`src/rtl/seg7_pkg.sv`:
```
// Shared definitions for the 7-segment scan receiver.
// Active-high gfedcba segment patterns for hex digits 0..F and the blank pattern,
// plus seg2hex(), which maps a pattern to {legal, nibble} (legal=0 for anything not in the table).
package seg7_pkg;

   localparam logic [6:0] SEG_0     = 7'h3F;
   localparam logic [6:0] SEG_1     = 7'h06;
   localparam logic [6:0] SEG_2     = 7'h5B;
   localparam logic [6:0] SEG_3     = 7'h4F;
   localparam logic [6:0] SEG_4     = 7'h66;
   localparam logic [6:0] SEG_5     = 7'h6D;
   localparam logic [6:0] SEG_6     = 7'h7D;
   localparam logic [6:0] SEG_7     = 7'h07;
   localparam logic [6:0] SEG_8     = 7'h7F;
   localparam logic [6:0] SEG_9     = 7'h6F;
   localparam logic [6:0] SEG_A     = 7'h77;
   localparam logic [6:0] SEG_B     = 7'h7C;
   localparam logic [6:0] SEG_C     = 7'h39;
   localparam logic [6:0] SEG_D     = 7'h5E;
   localparam logic [6:0] SEG_E     = 7'h79;
   localparam logic [6:0] SEG_F     = 7'h71;
   localparam logic [6:0] SEG_BLANK = 7'h00;

   // Returns {legal, nibble}; nibble is 0 when the pattern is not a hex glyph.
   function automatic logic [4:0] seg2hex(input logic [6:0] pat);
      logic [4:0] r;
      r = 5'h00;
      case (pat)
         SEG_0:   r = 5'h10;
         SEG_1:   r = 5'h11;
         SEG_2:   r = 5'h12;
         SEG_3:   r = 5'h13;
         SEG_4:   r = 5'h14;
         SEG_5:   r = 5'h15;
         SEG_6:   r = 5'h16;
         SEG_7:   r = 5'h17;
         SEG_8:   r = 5'h18;
         SEG_9:   r = 5'h19;
         SEG_A:   r = 5'h1A;
         SEG_B:   r = 5'h1B;
         SEG_C:   r = 5'h1C;
         SEG_D:   r = 5'h1D;
         SEG_E:   r = 5'h1E;
         SEG_F:   r = 5'h1F;
         default: r = 5'h00;
      endcase
      return r;
   endfunction

endpackage

```
`src/rtl/seg7_pat2hex.sv`:
```
// Combinational segment-pattern decoder (active-high gfedcba in, hex nibble out).
// Ports: i_pat pattern; o_legal pattern is a hex glyph; o_blank all segments off;
//        o_nibble decoded value (0 when not legal).
module seg7_pat2hex
   import seg7_pkg::*;
(
   input  logic [6:0] i_pat,
   output logic       o_legal,
   output logic       o_blank,
   output logic [3:0] o_nibble
);

   logic [4:0] w_dec;

   assign w_dec    = seg2hex(i_pat);
   assign o_legal  = w_dec[4];
   assign o_nibble = w_dec[3:0];
   assign o_blank  = (i_pat == SEG_BLANK);

endmodule

```
`src/rtl/seg7_scan_capture.sv`:
```
// Receive side of a multiplexed 7-segment display: synchronises segment/anode pins, waits for a
// dwell to be stable for STABLE_CYCLES samples, then commits the decoded nibble to that digit.
// Ports: clk/rst (sync, active-high); seg_i/an_i raw pins; digits_o/valid_o/blank_o/err_o per-digit
//        state; frame_o pulse once every digit has committed; conflict_o pulse on multi-anode dwell.
module seg7_scan_capture
   import seg7_pkg::*;
#(
   parameter int N_DIGITS       = 4,
   parameter int STABLE_CYCLES  = 4,
   parameter bit SEG_ACTIVE_LOW = 1'b1,
   parameter bit AN_ACTIVE_LOW  = 1'b1
) (
   input  logic                  clk,
   input  logic                  rst,
   input  logic [6:0]            seg_i,
   input  logic [N_DIGITS-1:0]   an_i,
   output logic [4*N_DIGITS-1:0] digits_o,
   output logic [N_DIGITS-1:0]   valid_o,
   output logic [N_DIGITS-1:0]   blank_o,
   output logic [N_DIGITS-1:0]   err_o,
   output logic                  frame_o,
   output logic                  conflict_o
);

   localparam int CW = $clog2(STABLE_CYCLES);
   localparam int SW = N_DIGITS + 7;

   // Pin levels meaning "nothing lit, no digit selected"; synchronisers reset to these so a
   // reset never looks like a burst of all-anodes-active samples.
   localparam logic [6:0]          SEG_IDLE = SEG_ACTIVE_LOW ? 7'h7F : 7'h00;
   localparam logic [N_DIGITS-1:0] AN_IDLE  = AN_ACTIVE_LOW ? {N_DIGITS{1'b1}} : '0;

   logic [6:0]          r_seg_s1, r_seg_s2;
   logic [N_DIGITS-1:0] r_an_s1, r_an_s2;

   logic [6:0]          w_seg;
   logic [N_DIGITS-1:0] w_an;
   logic [SW-1:0]       w_samp;
   logic [SW-1:0]       r_prev;
   logic [CW-1:0]       r_cnt;
   logic                w_same;
   logic                w_commit;
   logic                w_onehot;
   logic                w_multi;
   logic                w_legal, w_blank;
   logic [3:0]          w_nibble;
   logic                w_all_seen;

   logic [N_DIGITS-1:0][3:0] r_digits;
   logic [N_DIGITS-1:0]      r_valid, r_blank, r_err, r_seen;
   logic                     r_frame, r_conflict;

   always_ff @(posedge clk) begin
      if (rst) begin
         r_seg_s1 <= SEG_IDLE;
         r_seg_s2 <= SEG_IDLE;
         r_an_s1  <= AN_IDLE;
         r_an_s2  <= AN_IDLE;
      end else begin
         r_seg_s1 <= seg_i;
         r_seg_s2 <= r_seg_s1;
         r_an_s1  <= an_i;
         r_an_s2  <= r_an_s1;
      end
   end

   assign w_seg  = SEG_ACTIVE_LOW ? ~r_seg_s2 : r_seg_s2;
   assign w_an   = AN_ACTIVE_LOW ? ~r_an_s2 : r_an_s2;
   assign w_samp = {w_an, w_seg};

   // r_cnt = (times the current value has been seen) - 1, saturating at STABLE_CYCLES-1.
   // Commit happens on the sample that makes the count reach STABLE_CYCLES; saturation
   // then blocks any re-commit until the value changes.
   assign w_same   = (w_samp == r_prev);
   assign w_commit = w_same && (r_cnt == CW'(STABLE_CYCLES - 2));

   always_ff @(posedge clk) begin
      if (rst) begin
         r_prev <= '0;
         r_cnt  <= '0;
      end else begin
         r_prev <= w_samp;
         if (!w_same) begin
            r_cnt <= '0;
         end else if (r_cnt != CW'(STABLE_CYCLES - 1)) begin
            r_cnt <= r_cnt + 1'b1;
         end
      end
   end

   assign w_onehot = $onehot(w_an);
   assign w_multi  = (w_an != '0) && !w_onehot;

   seg7_pat2hex u_pat2hex (
      .i_pat    (w_seg),
      .o_legal  (w_legal),
      .o_blank  (w_blank),
      .o_nibble (w_nibble)
   );

   assign w_all_seen = &r_seen;

   always_ff @(posedge clk) begin
      if (rst) begin
         r_digits   <= '0;
         r_valid    <= '0;
         r_blank    <= '0;
         r_err      <= '0;
         r_seen     <= '0;
         r_frame    <= 1'b0;
         r_conflict <= 1'b0;
      end else begin
         r_frame    <= w_all_seen;
         r_conflict <= w_commit && w_multi;
         // Seen bits clear on the frame pulse, but a commit on that same edge belongs to the next frame.
         r_seen <= (w_all_seen ? '0 : r_seen) | ((w_commit && w_onehot) ? w_an : '0);
         if (w_commit && w_onehot) begin
            for (int i = 0; i < N_DIGITS; i++) begin
               if (w_an[i]) begin
                  r_valid[i] <= w_legal;
                  r_blank[i] <= w_blank;
                  r_err[i]   <= !w_legal && !w_blank;
                  if (w_legal) begin
                     r_digits[i] <= w_nibble;
                  end
               end
            end
         end
      end
   end

   assign digits_o   = r_digits;
   assign valid_o    = r_valid;
   assign blank_o    = r_blank;
   assign err_o      = r_err;
   assign frame_o    = r_frame;
   assign conflict_o = r_conflict;

endmodule

```
`config.mk`:
```
export PLATFORM = asap7
export DESIGN_NAME = seg7_scan_capture
export DESIGN_NICKNAME = d
export VERILOG_FILES = /design/src/rtl/seg7_pkg.sv /design/src/rtl/seg7_pat2hex.sv /design/src/rtl/seg7_scan_capture.sv
export SDC_FILE = /design/constraint.sdc
export NUM_CORES = 1
export LEC_CHECK = 0
export ABC_AREA = 1
export BUFFER_PORTS_ARGS = -buffer_cell BUFx2_ASAP7_75t_R
export CORE_ASPECT_RATIO = 0.5
export CORE_MARGIN = 1.2
export CORE_UTILIZATION = 60
export CORNER = WC
export CTS_CLUSTER_SIZE = 20
export DETAILED_ROUTE_END_ITERATION = 10
export PLACE_DENSITY = 0.83
export SETUP_SLACK_MARGIN = 15.0
export SYNTH_ARGS = -nofsm -noshare
export SYNTH_HDL_FRONTEND = slang
export SYNTH_SLANG_ARGS = --single-unit
```
`constraint.sdc`:
```
# times in ps, capacitances in fF
create_clock -name clk -period 1045 [get_ports clk]
set_input_delay 261.25 -clock clk [delete_from_list [all_inputs] [get_ports clk]]
set_output_delay 261.25 -clock clk [all_outputs]
set_load 5 [all_outputs]
```
---- After elaboration in Yosys (flattened, before gate mapping) ----
Cells that the tools add are included.
storage, ports and cells
  flip-flop bits (word level) ............. 69
  bits in latches ......................... 0
  memory bits (writable) .................. 0
  bits in read-only memories .............. 0
  input port bits ......................... 13
  output and inout bits ................... 30
  logic and storage cells ................. 76
  memories ................................ 0
operators by class
  add/subtract/negate cells ............... 4
  multiply operators ...................... 0
  divide/modulo/power cells ............... 0
  order comparisons ....................... 0
  equality and inequality tests ........... 20
  shifts and indexed selects .............. 0
  muxes and demuxes ....................... 3
  bitwise operators ....................... 4
  reduce and logical (&&, ||, !) cells .... 20
operator list
  operator             count
  $eq 7x7->1 const B   12
  $pmux 5 s16          1
  $eq 7x3->1 const B   2
  $eq 7x6->1 const B   2
  $reduce_and 3->1     4
  $eq 11x11->1         1
  $mux 4               2
  $reduce_and 2->1     4
  $logic_not 7->1      1
  $not 7->7            1
  $logic_and 1x1->1    5
  $add 1x1->2          2
  $not 4->4            1
  $or 4x4->4           1
  $reduce_and 4->1     1
  $reduce_bool 4->1    1
  $add 2x2->3          1
  $eq 3x1->1 const B   1
  $logic_not 1->1      3
  $add 2x1->2 const B  1
  $eq 2x2->1 const B   1
  $ne 2x2->1 const B   1
  $reduce_or 2->1      1
  $not 1->1            1

---- Depth between registers and ports, before layout ----
Gate-level depths: netlist (run 1).
  depth in word-level cells ............... 7
  gate-level depth with buffers ........... 13
  gate-level depth less buffers ........... 11

---- Modules after synthesis ----
A second synthesis (run 1) with hierarchy kept.
second synthesis, totals
  cells, all modules ...................... 395
  area total of the unflattened synthesis .. 54.019 um^2
by module, submodules not included
  module             instances  cells each  area each (um^2)  seq. area each (um^2)
  seg7_scan_capture  1          317         45.942            20.120
  seg7_pat2hex       1          78          8.077             0.000

---- Least setup slack after synthesis (run 1) ----
OpenSTA, ideal clock, no wires.
  kind .................................... reg2reg
  start ................................... register r_seg_s2[1]
  end ..................................... register r_digits, in the netlist digits_o[11]
  setup time .............................. 29.9 ps
  arrival ................................. 435.7 ps
  data required time ...................... 1015.1 ps
  path slack .............................. 579.5 ps
  cell stages (with the launch flop) ...... 13
  path buffers ............................ 1
  period minus slack after synthesis ...... 465.5 ps
  path through ............................ DFFHQNx1 > INVx3 > NAND2x1 > INVx2 > AND2x2 > OAI21x1 > INVx1 > NOR2x2 > NAND2x2 > NOR2x2 > BUFx12f > OAI21x1 > AOI21x1
between the ends
  longest elaborated chain between the ends .. 5
  elaborated cells between the ends (all ways) .. 22
  those cells by class .................... eq/ne: 17; mux: 1; bitwise: 1; reduce/logical: 3
ends and longest elaborated chain
  item                                                                 RTL line                  RTL
  from (decl)                                                          seg7_scan_capture.sv:33   logic [6:0] r_seg_s1, r_seg_s2;
  from (signal assigned)                                               seg7_scan_capture.sv:61   r_seg_s2 <= r_seg_s1;
  $not 7->7 *                                                          seg7_scan_capture.sv:67   assign w_seg = SEG_ACTIVE_LOW ? ~r_seg_s2 : r_seg_s2;
  parallel branches: the longest is 4 deep, another holds $pmux 5 s16  -
  to (signal, indexed assignment)                                      seg7_scan_capture.sv:124  r_digits[i] <= w_nibble;
  to (decl)                                                            seg7_scan_capture.sv:49   logic [N_DIGITS-1:0][3:0] r_digits;
Every way passes the cells marked *.
A chain may end at the register's enable or synchronous reset.

==> results of run 1 <==
==> power by group through the flow <==
stage | sequential, W | clock, W | combinational [W]
floorplan | 0.0000659 | 0 | 0.0000108
global placement | 0.0000662 | 0 | 0.0000116
detailed placement | 0.0000662 | 0 | 0.0000118
CTS | 0.0000638 | 0.0000485 | 0.0000119
global route | 0.0000639 | 0.0000504 | 0.0000124
finish | 0.0000638 | 0.0000483 | 0.0000118
==> cell usage in the layout, fill, tap and decap left out, types with 7 or more instances in the layout <==
cell,Yosys,final
OR2x2,11,11
BUFx4,0,9
AND2x2,10,10
XNOR2x2,8,8
NAND2x2,7,7
XOR2x2,11,11
DFFHQNx1,69,69
AND3x1,7,7
INVx1,46,46
NAND3x1,23,23
NOR2x1,39,39
NAND2x1,60,60
OAI21x1,20,20
AOI21x1,28,28
BUFx2,8,43
INVx2,12,12
==> per-stage QoR <==
stage	cell area, um2	power, W	setup slack [ps]	utilization, %
after floorplan	53.1	0.0000767	579	-
after global placement	56.4	0.0000778	424	65.8
after detailed placement	56.4	0.0000780	416	65.8
after CTS	58.4	0.000124	514	68.2
after global routing	58.4	0.000127	504	68.2
final	58.4	0.000124	513	68.2
==> path summary, 6_finish.rpt <==
check / startpoint / endpoint / cells after the start / slack [ps]
max: rst / conflict_o / 4 / 513
min: r_seg_s1[4] / r_seg_s2[4] / 1 / 64
max reg2reg: r_an_s2[2] / r_seen[2] / 7 / 530
min reg2reg: r_seg_s1[4] / r_seg_s2[4] / 1 / 64
==> per-layer routing <==
metal | vias to the layer above | routed length (um) | GRT usage, % | share of wire (%)
M4 | 22 | 80 | 3.61 | 9.8
M2 | 1701 | 349 | 16.5 | 43
M1 | 1329 | - | - | -
M5 | 0 | 16 | 1.66 | 2.0
M3 | 137 | 372 | 14.2 | 45
M6 | 0 | 0 | 0 | 0
M7 | - | 0 | 0 | 0
==> critical path, stage by stage <==
cell,delay (ps)
BUFx3,65
INVx1,142
AND3x1,63
AND5x1,57
==> cell type report <==
type / instances / area share [%]
clock buffer: 13 / 2.99
clock inverter: 3 / 0.474
inverter: 59 / 4.77
multi-input combinational: 259 / 49.6
sequential: 69 / 34.4
tap: 48 / 2.40
timing repair buffer: 43 / 5.39
==> Yosys cell counts <==
cell type / count / share of area, %
NOR2x2: 4 / 1.1
OAI21x1: 20 / 4.4
NAND2x1: 60 / 9.9
INVx3: 1 / 0.14
BUFx12f: 1 / 0.49
INVx1: 46 / 3.8
DFFHQNx1: 69 / 38
AO22x1: 1 / 0.25
AND3x4: 1 / 0.38
OR3x1: 1 / 0.16
NOR3x1: 4 / 1.2
AND5x1: 2 / 0.44
BUFx2: 8 / 1.1
AND3x1: 7 / 1.2
AND4x1: 3 / 0.58
AOI21x1: 28 / 6.1
NOR3x2: 1 / 0.55
OA21x2: 6 / 1.2
AND3x2: 3 / 0.58
AO21x1: 3 / 0.49
XNOR2x2: 8 / 2.4
AOI22x1: 1 / 0.27
AND2x4: 3 / 0.82
NOR2x1: 39 / 6.4
XOR2x2: 11 / 3.3
NAND2x2: 7 / 1.9
OR4x1: 1 / 0.19
BUFx6f: 3 / 0.82
AND2x2: 10 / 1.6
OAI22x1: 1 / 0.27
INVx2: 12 / 1.3
OR2x2: 11 / 1.8
NAND3x1: 23 / 6.9
==> cells by family (layout without fill, tap and decap cells) <==
logic type,after synthesis,count (layout),share of synthesized area (%)
and+or+nand+nor,180,180,35.8
AOI/OAI and AO/OA,60,60,13.0
buffers and inverters,71,118,7.65
DFF,69,69,37.9
xor gates and xnor gates,19,19,5.73
==> state kept, by name, summed over array words and instances (netlist names), 7 cells and up <==
name / count
digits_o: 16
r_seg_s2: 7
r_seg_s1: 7
r_prev: 11
==> metrics.txt, run 1 <==
Area Overhead vs Synth=9.96%; die area=142 um2; Clock Sinks=69; TritonRoute pass-1 iters=3; FMAX=~1900 MHz; number of placement rows=24; run status=complete, no violations; CTS tree=done; # Post-CTS Setup Buffers=0; hold crit path type=reg -> reg; period utilization=slightly above 50%; Placed Cells=478; final wirelength=818 um; RSZ-0062 raised after global routing=no; GR Overflow Total=0; Total GRT Usage=7.42%; post-synthesis sequential area ratio=37.9%; overall die width=15.7 um; first-pass GRT wire length=1340 um; detailed-route via count=3189; Synth Register Bits=69; Port Buffers=42; final hold violations=0; Non-Filler Instances=494; crit end category=register; Net Sw Frac=between 20% and 30%; Register Area=between 20 and 25 um2; Core ar.=85.7 um2; # diodes=0; Reg clk slew, reported paths=about 34 ps; setup TNS=0 ps; Leak=approximately 720 nW; Final nets=454; Max Cap Viol=0; Rel. slew slack=26.1%; P_sw=around 0.00003 W; total CTS buffers=9; Yosys warnings=1; CTS H-tree lvls=3; Initial DRC Count=44; root buffer cell=BUFx4; internal power=0.0000931 W; Hold Slack=roughly 64 ps; Final Max Tran Viols=0; Min Clock Period, post-route=532 ps; CTS Hold Bufs=0; post_cts resized=0; vias in the first global route=roughly 3000; WS Path Type=in -> reg; CTS Buffer Depth=2; Clock Power Share=39.0%; CP required=1113 ps; final setup fails=0; worst-path fanout max=31; DR WL/cell=1.66 um; Clock Latency Late Sink=90 ps; global placement routability congestion=around 0.59; Seq pwr share=51.5%; Clock Skew=5.65 ps; library cells used by synthesis=33; Post-Syn Area=53.1 um2; Peak VDD IR=873 uV; Worst Tran Pin Value=236 ps; I/O pin total=43; Starting Density=62.0%; synthesized instance count=399; startpoint types=input pin; Filler cells=436; Final HPWL DP=654 um; area of the multi-input gates=29.0 um2; post-route ant nets=0; Die Ht=between 9 and 10 um; power per cell area=between 2000 and 2500 nW/um2; syn nets=412; synthesized area per cell=~0.13 um2; Combinational Power Share=9.6%; routed vias/inst=6.46; worst path arrival time=between 500 and 600 ps; layout cell share with drive strength beyond 1=30.7%; largest net degree at the start of global routing=32; DRC=0
No activity file was read; power rests on OpenSTA's default activity.
==> run 2, diff against run 1 <==
- CORE_UTILIZATION: 60 -> 59
- PLACE_DENSITY: 0.83 -> 0.81
- clock period: 1045 -> 503 ps (I/O delays scaled with it)
==> run 2 against run 1 <==
  * Die area increased by 1.3%
  * Sequential cell count unchanged
  * Core utilization increased by 1.3 points
  * Combinational power increased by 120%
  * Non-clock buffer count increased by 18
  * Global-route usage increased by 0.26 points
  * Largest cell class unchanged
==> metrics.txt, run 2 (synthesis results as in run 1) <==
# diodes=0 (unchanged); total CTS buffers=9 (unchanged); Min Clock Period, post-route=471 ps; most frequent cells in the layout=65 x DFFHQNx1, 60 x NAND2x1, 56 x BUFx2; power per cell area=4240 nW/um2 (+100%); WS Path Type=reg -> reg; Leak=770 nW (+6.4%); Clock Skew=5.79 ps (+0.144 ps); Max Cap Viol=0 (unchanged); Total GRT Usage=7.69% (+0.26 points); worst path arrival time=552 ps (-47 ps); overall die width=15.8 um (+0.71%); Seq pwr share=51.9% (+0.4 points); detailed-route via count=3272 (+2.6%); final hold violations=0 (unchanged); largest net degree at the start of global routing=34 (+6.3%); Initial DRC Count=51 (+16%); CTS Hold Bufs=0 (unchanged); Net Sw Frac=23.6% (-0.71 points); Port Buffers=42 (unchanged); Filler cells=437 (+0.23%); TritonRoute pass-1 iters=4 (+1); P_sw=0.0000601 W (+99%); area of the multi-input gates=29.0 um2 (unchanged); CTS H-tree lvls=3 (unchanged); Reg clk slew, reported paths=32 ps (-2 ps); CTS Buffer Depth=2 (unchanged); most common cell after layout, fill and taps aside=DFFHQNx1; crit end category=register; Clock Sinks=69 (unchanged); Hold Slack=59.9 ps (-3.93 ps); startpoint types=register; post-route ant nets=0 (unchanged); RSZ-0062 raised after global routing=yes; number of placement rows=24 (unchanged); GR Overflow Total=0 (unchanged); routed vias/inst=6.39 (-1.0%); final setup fails=0 (unchanged); Core ar.=86.4 um2 (+0.82%); Starting Density=61.5% (-0.50 points); Final Max Tran Viols=0 (unchanged); die area=144 um2 (+1.3%); Final HPWL DP=665 um (+1.7%); internal power=0.000194 W (+110%); hold crit path type=reg -> reg; Combinational Power Share=10.3% (+0.7 points); first-pass GRT wire length=1390 um (+3.7%); CP required=584 ps (-529 ps); run status=complete, no violations; Register Area=20.2 um2 (+0.29%); global placement routability congestion=0.552 (-6.3%); FMAX=2120 MHz; DR WL/cell=1.65 um (-0.33%); Clock Power Share=37.8% (-1.2 points); final wirelength=845 um (+3.3%); vias in the first global route=3138 (+2.9%); Final nets=472 (+4.0%); I/O pin total=43 (unchanged); DRC=0 (unchanged); Die Ht=9.11 um (+0.62%); Rel. slew slack=32.3% (+6.2 points); worst-path fanout max=7 (-77%); setup slack, reg-to-reg=32 ps (-498 ps); root buffer cell=BUFx4; max FFs per register=16 (unchanged); layout cell share with drive strength beyond 1=34.3% (+3.5 points); Peak VDD IR=1480 uV (+70%); period utilization=93.7%; Clock Latency Late Sink=90 ps (about the same); Worst Tran Pin Value=216 ps (-20.0 ps); setup TNS=0 ps (unchanged); Area Overhead vs Synth=13.0%; Final Power=0.000254 W (+110%); CTS tree=done
## run 2: cell types whose count changed in the layout (fill, tap and decap cells not counted)
cell	before	now
BUFx3	1	4
BUFx2	43	56
BUFx4f	1	0
DFFHQNx2	0	4
INVx3	2	3
BUFx6f	0	4
INVx5	2	0
DFFHQNx1	69	65
## run 2: critical path: stages (launching register included)
cell      delay, ps
DFFHQNx1        109
BUFx2            47
XNOR2x2          45
NOR2x1           19
NAND2x1          22
NOR2x1           24
NAND3x1          48
NOR3x1           82
NAND2x1          44
AOI21x1          19
## run 2: final timing paths
kind	from	end	cells after the start
worst max register to register	r_seg_s2[3]	err_o[2]	9
worst max-delay path	r_seg_s2[3]	err_o[2]	9
worst min register to register	r_seg_s1[1]	r_seg_s2[1]	1
worst min-delay path	r_seg_s1[1]	r_seg_s2[1]	1
## run 2: metal layers
layer  wire [um]  GRT usage, %  vias to the layer above
M7             0             0                        -
M6             0             0                        0
M5            17          1.77                        0
M4           100          3.67                       24
M3           390          15.1                      169
M2           336          16.7                     1714
M1             -             -                     1365
## run 2: cell type report
class / count / share of cell area, %
multi-input cells: 259 / 48.2
flip-flops and latches: 69 / 33.6
repair buffers: 61 / 7.99
inverters: 59 / 4.64
clock buffers: 14 / 2.96
well taps: 48 / 2.33
clock inverters: 2 / 0.243
## run 2: metrics by stage
stage / setup WS, ps / instances / area [um2] / util (%)
floorplan: 37.5 / 399 / 53.1 / -
global placement: 11.5 / 486 / 57.1 / 66.1
detailed placement: 1.62 / 486 / 57.1 / 66.1
CTS: 22.6 / 504 / 59.3 / 68.6
global route: 12.8 / 512 / 60.0 / 69.5
finish: 31.7 / 512 / 60.0 / 69.5
## run 2: repair_timing
item	in CTS	in global routing
setup buffers	2	8
gates resized for setup	0	4
endpoints found under the setup margin	16	20
hold endpoints to repair	0	0
pin swaps	0	0
## run 2: power groups by stage
stage | logic (W) | registers (W) | clock network (W)
finish | 0.0000261 | 0.000132 | 0.0000962
global placement | 0.0000245 | 0.000137 | 0
detailed placement | 0.0000249 | 0.000137 | 0
CTS | 0.0000251 | 0.000132 | 0.0000973
floorplan | 0.0000220 | 0.000137 | 0
global route | 0.0000274 | 0.000132 | 0.000101
==> run 3, diff against run 2 <==
- PLACE_DENSITY: 0.81 -> 0.88
==> run 3 against run 2 <==
  * Critical path depth fell by 1
  * Non-clock buffer count fell by 2
  * Sequential share of layout area rose by 0.21 points
  * Critical endpoint unchanged
  * Largest power group unchanged
==> metrics.txt, run 3 (synthesis results as in run 1) <==
Combinational Power Share=10.7% (+0.4 points); CTS tree=done; Final HPWL DP=643 um (-3.3%); Min Clock Period, post-route=476 ps (+4.79 ps); internal power=0.000181 W (-6.3%); P_sw=0.0000574 W (-4.5%); Final nets=470 (-0.42%); DR WL/cell=1.60 um (-2.9%); total CTS buffers=9 (unchanged); Area Overhead vs Synth=12.1%; layout cell share with drive strength beyond 1=33.5% (-0.72 points); final wirelength=817 um (-3.3%); M2 WL=333 um (-0.89%); worst-path fanout max=7 (unchanged); Net Sw Frac=24.0% (+0.35 points); Worst Tran Pin Value=171 ps (-45.6 ps); # diodes=0 (unchanged); Leak=756 nW (-1.8%); area of the multi-input gates=29.0 um2 (unchanged); vias in the first global route=2975 (-5.2%); routed vias/inst=6.32 (-1.2%); global placement routability congestion=0.577 (+4.6%); Max Cap Viol=0 (unchanged); M4 Wirelength=94 um (-6.0%); run status=complete, no violations; CTS Hold Bufs=0 (unchanged); final hold violations=0 (unchanged); Rel. slew slack=46.6% (+14 points); max FFs per register=16 (unchanged); TritonRoute pass-1 iters=2 (-2); Seq pwr share=55.3% (+3.4 points); Starting Density=61.5% (unchanged); Peak VDD IR=1240 uV (-17%); crit end category=register; setup TNS=0 ps (unchanged); Final Max Tran Viols=0 (unchanged); Total GRT Usage=7.49% (-0.19 points); Reg clk slew, reported paths=32 ps (about the same); overall die width=15.8 um (unchanged); FMAX=2100 MHz (-1.0%); RSZ-0062 raised after global routing=yes; detailed-route via count=3221 (-1.6%); Initial DRC Count=36 (-29%); Register Area=20.1 um2 (-0.14%); die area=144 um2 (unchanged); period utilization=94.6% (+0.95 points); power per cell area=4020 nW/um2 (-5.1%); startpoint types=register; DRC=0 (unchanged); first-pass GRT wire length=1350 um (-3.2%); Die Ht=9.11 um (unchanged); Clock Power Share=34.0% (-3.8 points); number of placement rows=24 (unchanged); Clock Skew=5.60 ps (-0.193 ps); WS Path Type=reg -> reg; I/O pin total=43 (unchanged); most common cell after layout, fill and taps aside=DFFHQNx1; M3 wire len=366 um (-6.2%); root buffer cell=BUFx4; Port Buffers=42 (unchanged); worst path arrival time=557 ps (+4 ps); Filler cells=467 (+6.9%); post-route ant nets=0 (unchanged); Core ar.=86.4 um2 (unchanged); GR Overflow Total=0 (unchanged); largest net degree at the start of global routing=22 (-35%); Clock Sinks=69 (unchanged); Core Util, Final=68.9% (-0.52 points); CTS H-tree lvls=3 (unchanged); final setup fails=0 (unchanged); most frequent cells in the layout=67 x DFFHQNx1, 60 x NAND2x1, 55 x BUFx2; Clock Latency Late Sink=90 ps (about the same); hold crit path type=reg -> reg; Hold Slack=62.2 ps (+2.34 ps); Final Power=0.000240 W (-5.9%); CP required=584 ps (about the same); CTS Buffer Depth=2 (unchanged)
-- run 3: cell types whose count changed in the layout (fill, tap and decap cells not counted), sizes merged --
cell,delta
INV,-2
-- run 3: through the flow --
stage	cells	setup WS [ps]	instance area, um2
after floorplan	399	37.5	53.1
after global placement	492	33.6	57.7
after detailed placement	492	31.6	57.7
after CTS	508	26.9	59.3
after global routing	510	12.3	59.6
final	510	26.9	59.6
-- run 3: metal layers --
metal  vias to the layer above  part of all wire, %  track usage (%)
M1                        1361                    -                -
M2                        1693                   41             16.8
M3                         138                   45             14.0
M4                          29                   12             3.48
M5                           0                  2.8             2.14
M6                           0                    0                0
M7                           -                    0                0
-- run 3: what timing repair did --
action / 4_1_cts / 5_1_grt
gates resized for setup: 0 / 3
setup endpoints to repair: 0 / 23
setup buffers: 0 / 2
-- run 3: worst max-delay path, stage by stage, from the launching register on --
cell,delay [ps]
DFFHQNx2,124
XNOR2x2,59
NOR2x1,18
NAND2x1,22
NOR2x1,23
NAND3x1,59
NOR3x1,93
NAND2x1,46
AOI21x1,19
-- run 3: final cells by class --
type                    count  share of cell area [%]
repair buffers             59                    7.88
multi-input cells         259                    48.6
flip-flops and latches     69                    33.8
clock buffers              16                    2.69
inverters                  59                    4.67
well taps                  48                    2.35
-- run 3: power groups by stage --
| stage | combinational, W | clock [W] | sequential (W) |
|---|---|---|---|
| final | 0.0000257 | 0.0000815 | 0.000132 |
| after global routing | 0.0000271 | 0.0000868 | 0.000132 |
| after CTS | 0.0000255 | 0.0000823 | 0.000132 |
| after detailed placement | 0.0000255 | 0 | 0.000137 |
| after global placement | 0.0000253 | 0 | 0.000137 |
| after floorplan | 0.0000220 | 0 | 0.000137 |
-- run 3: worst paths after layout --
path	from	endpoint	slack, ps	depth (start not counted)
hold reg to reg	r_an_s1[0]	r_an_s2[0]	62	1
setup reg to reg	r_seg_s2[5]	err_o[2]	27	8
hold / removal	r_an_s1[0]	r_an_s2[0]	62	1
setup / recovery	r_seg_s2[5]	err_o[2]	27	8
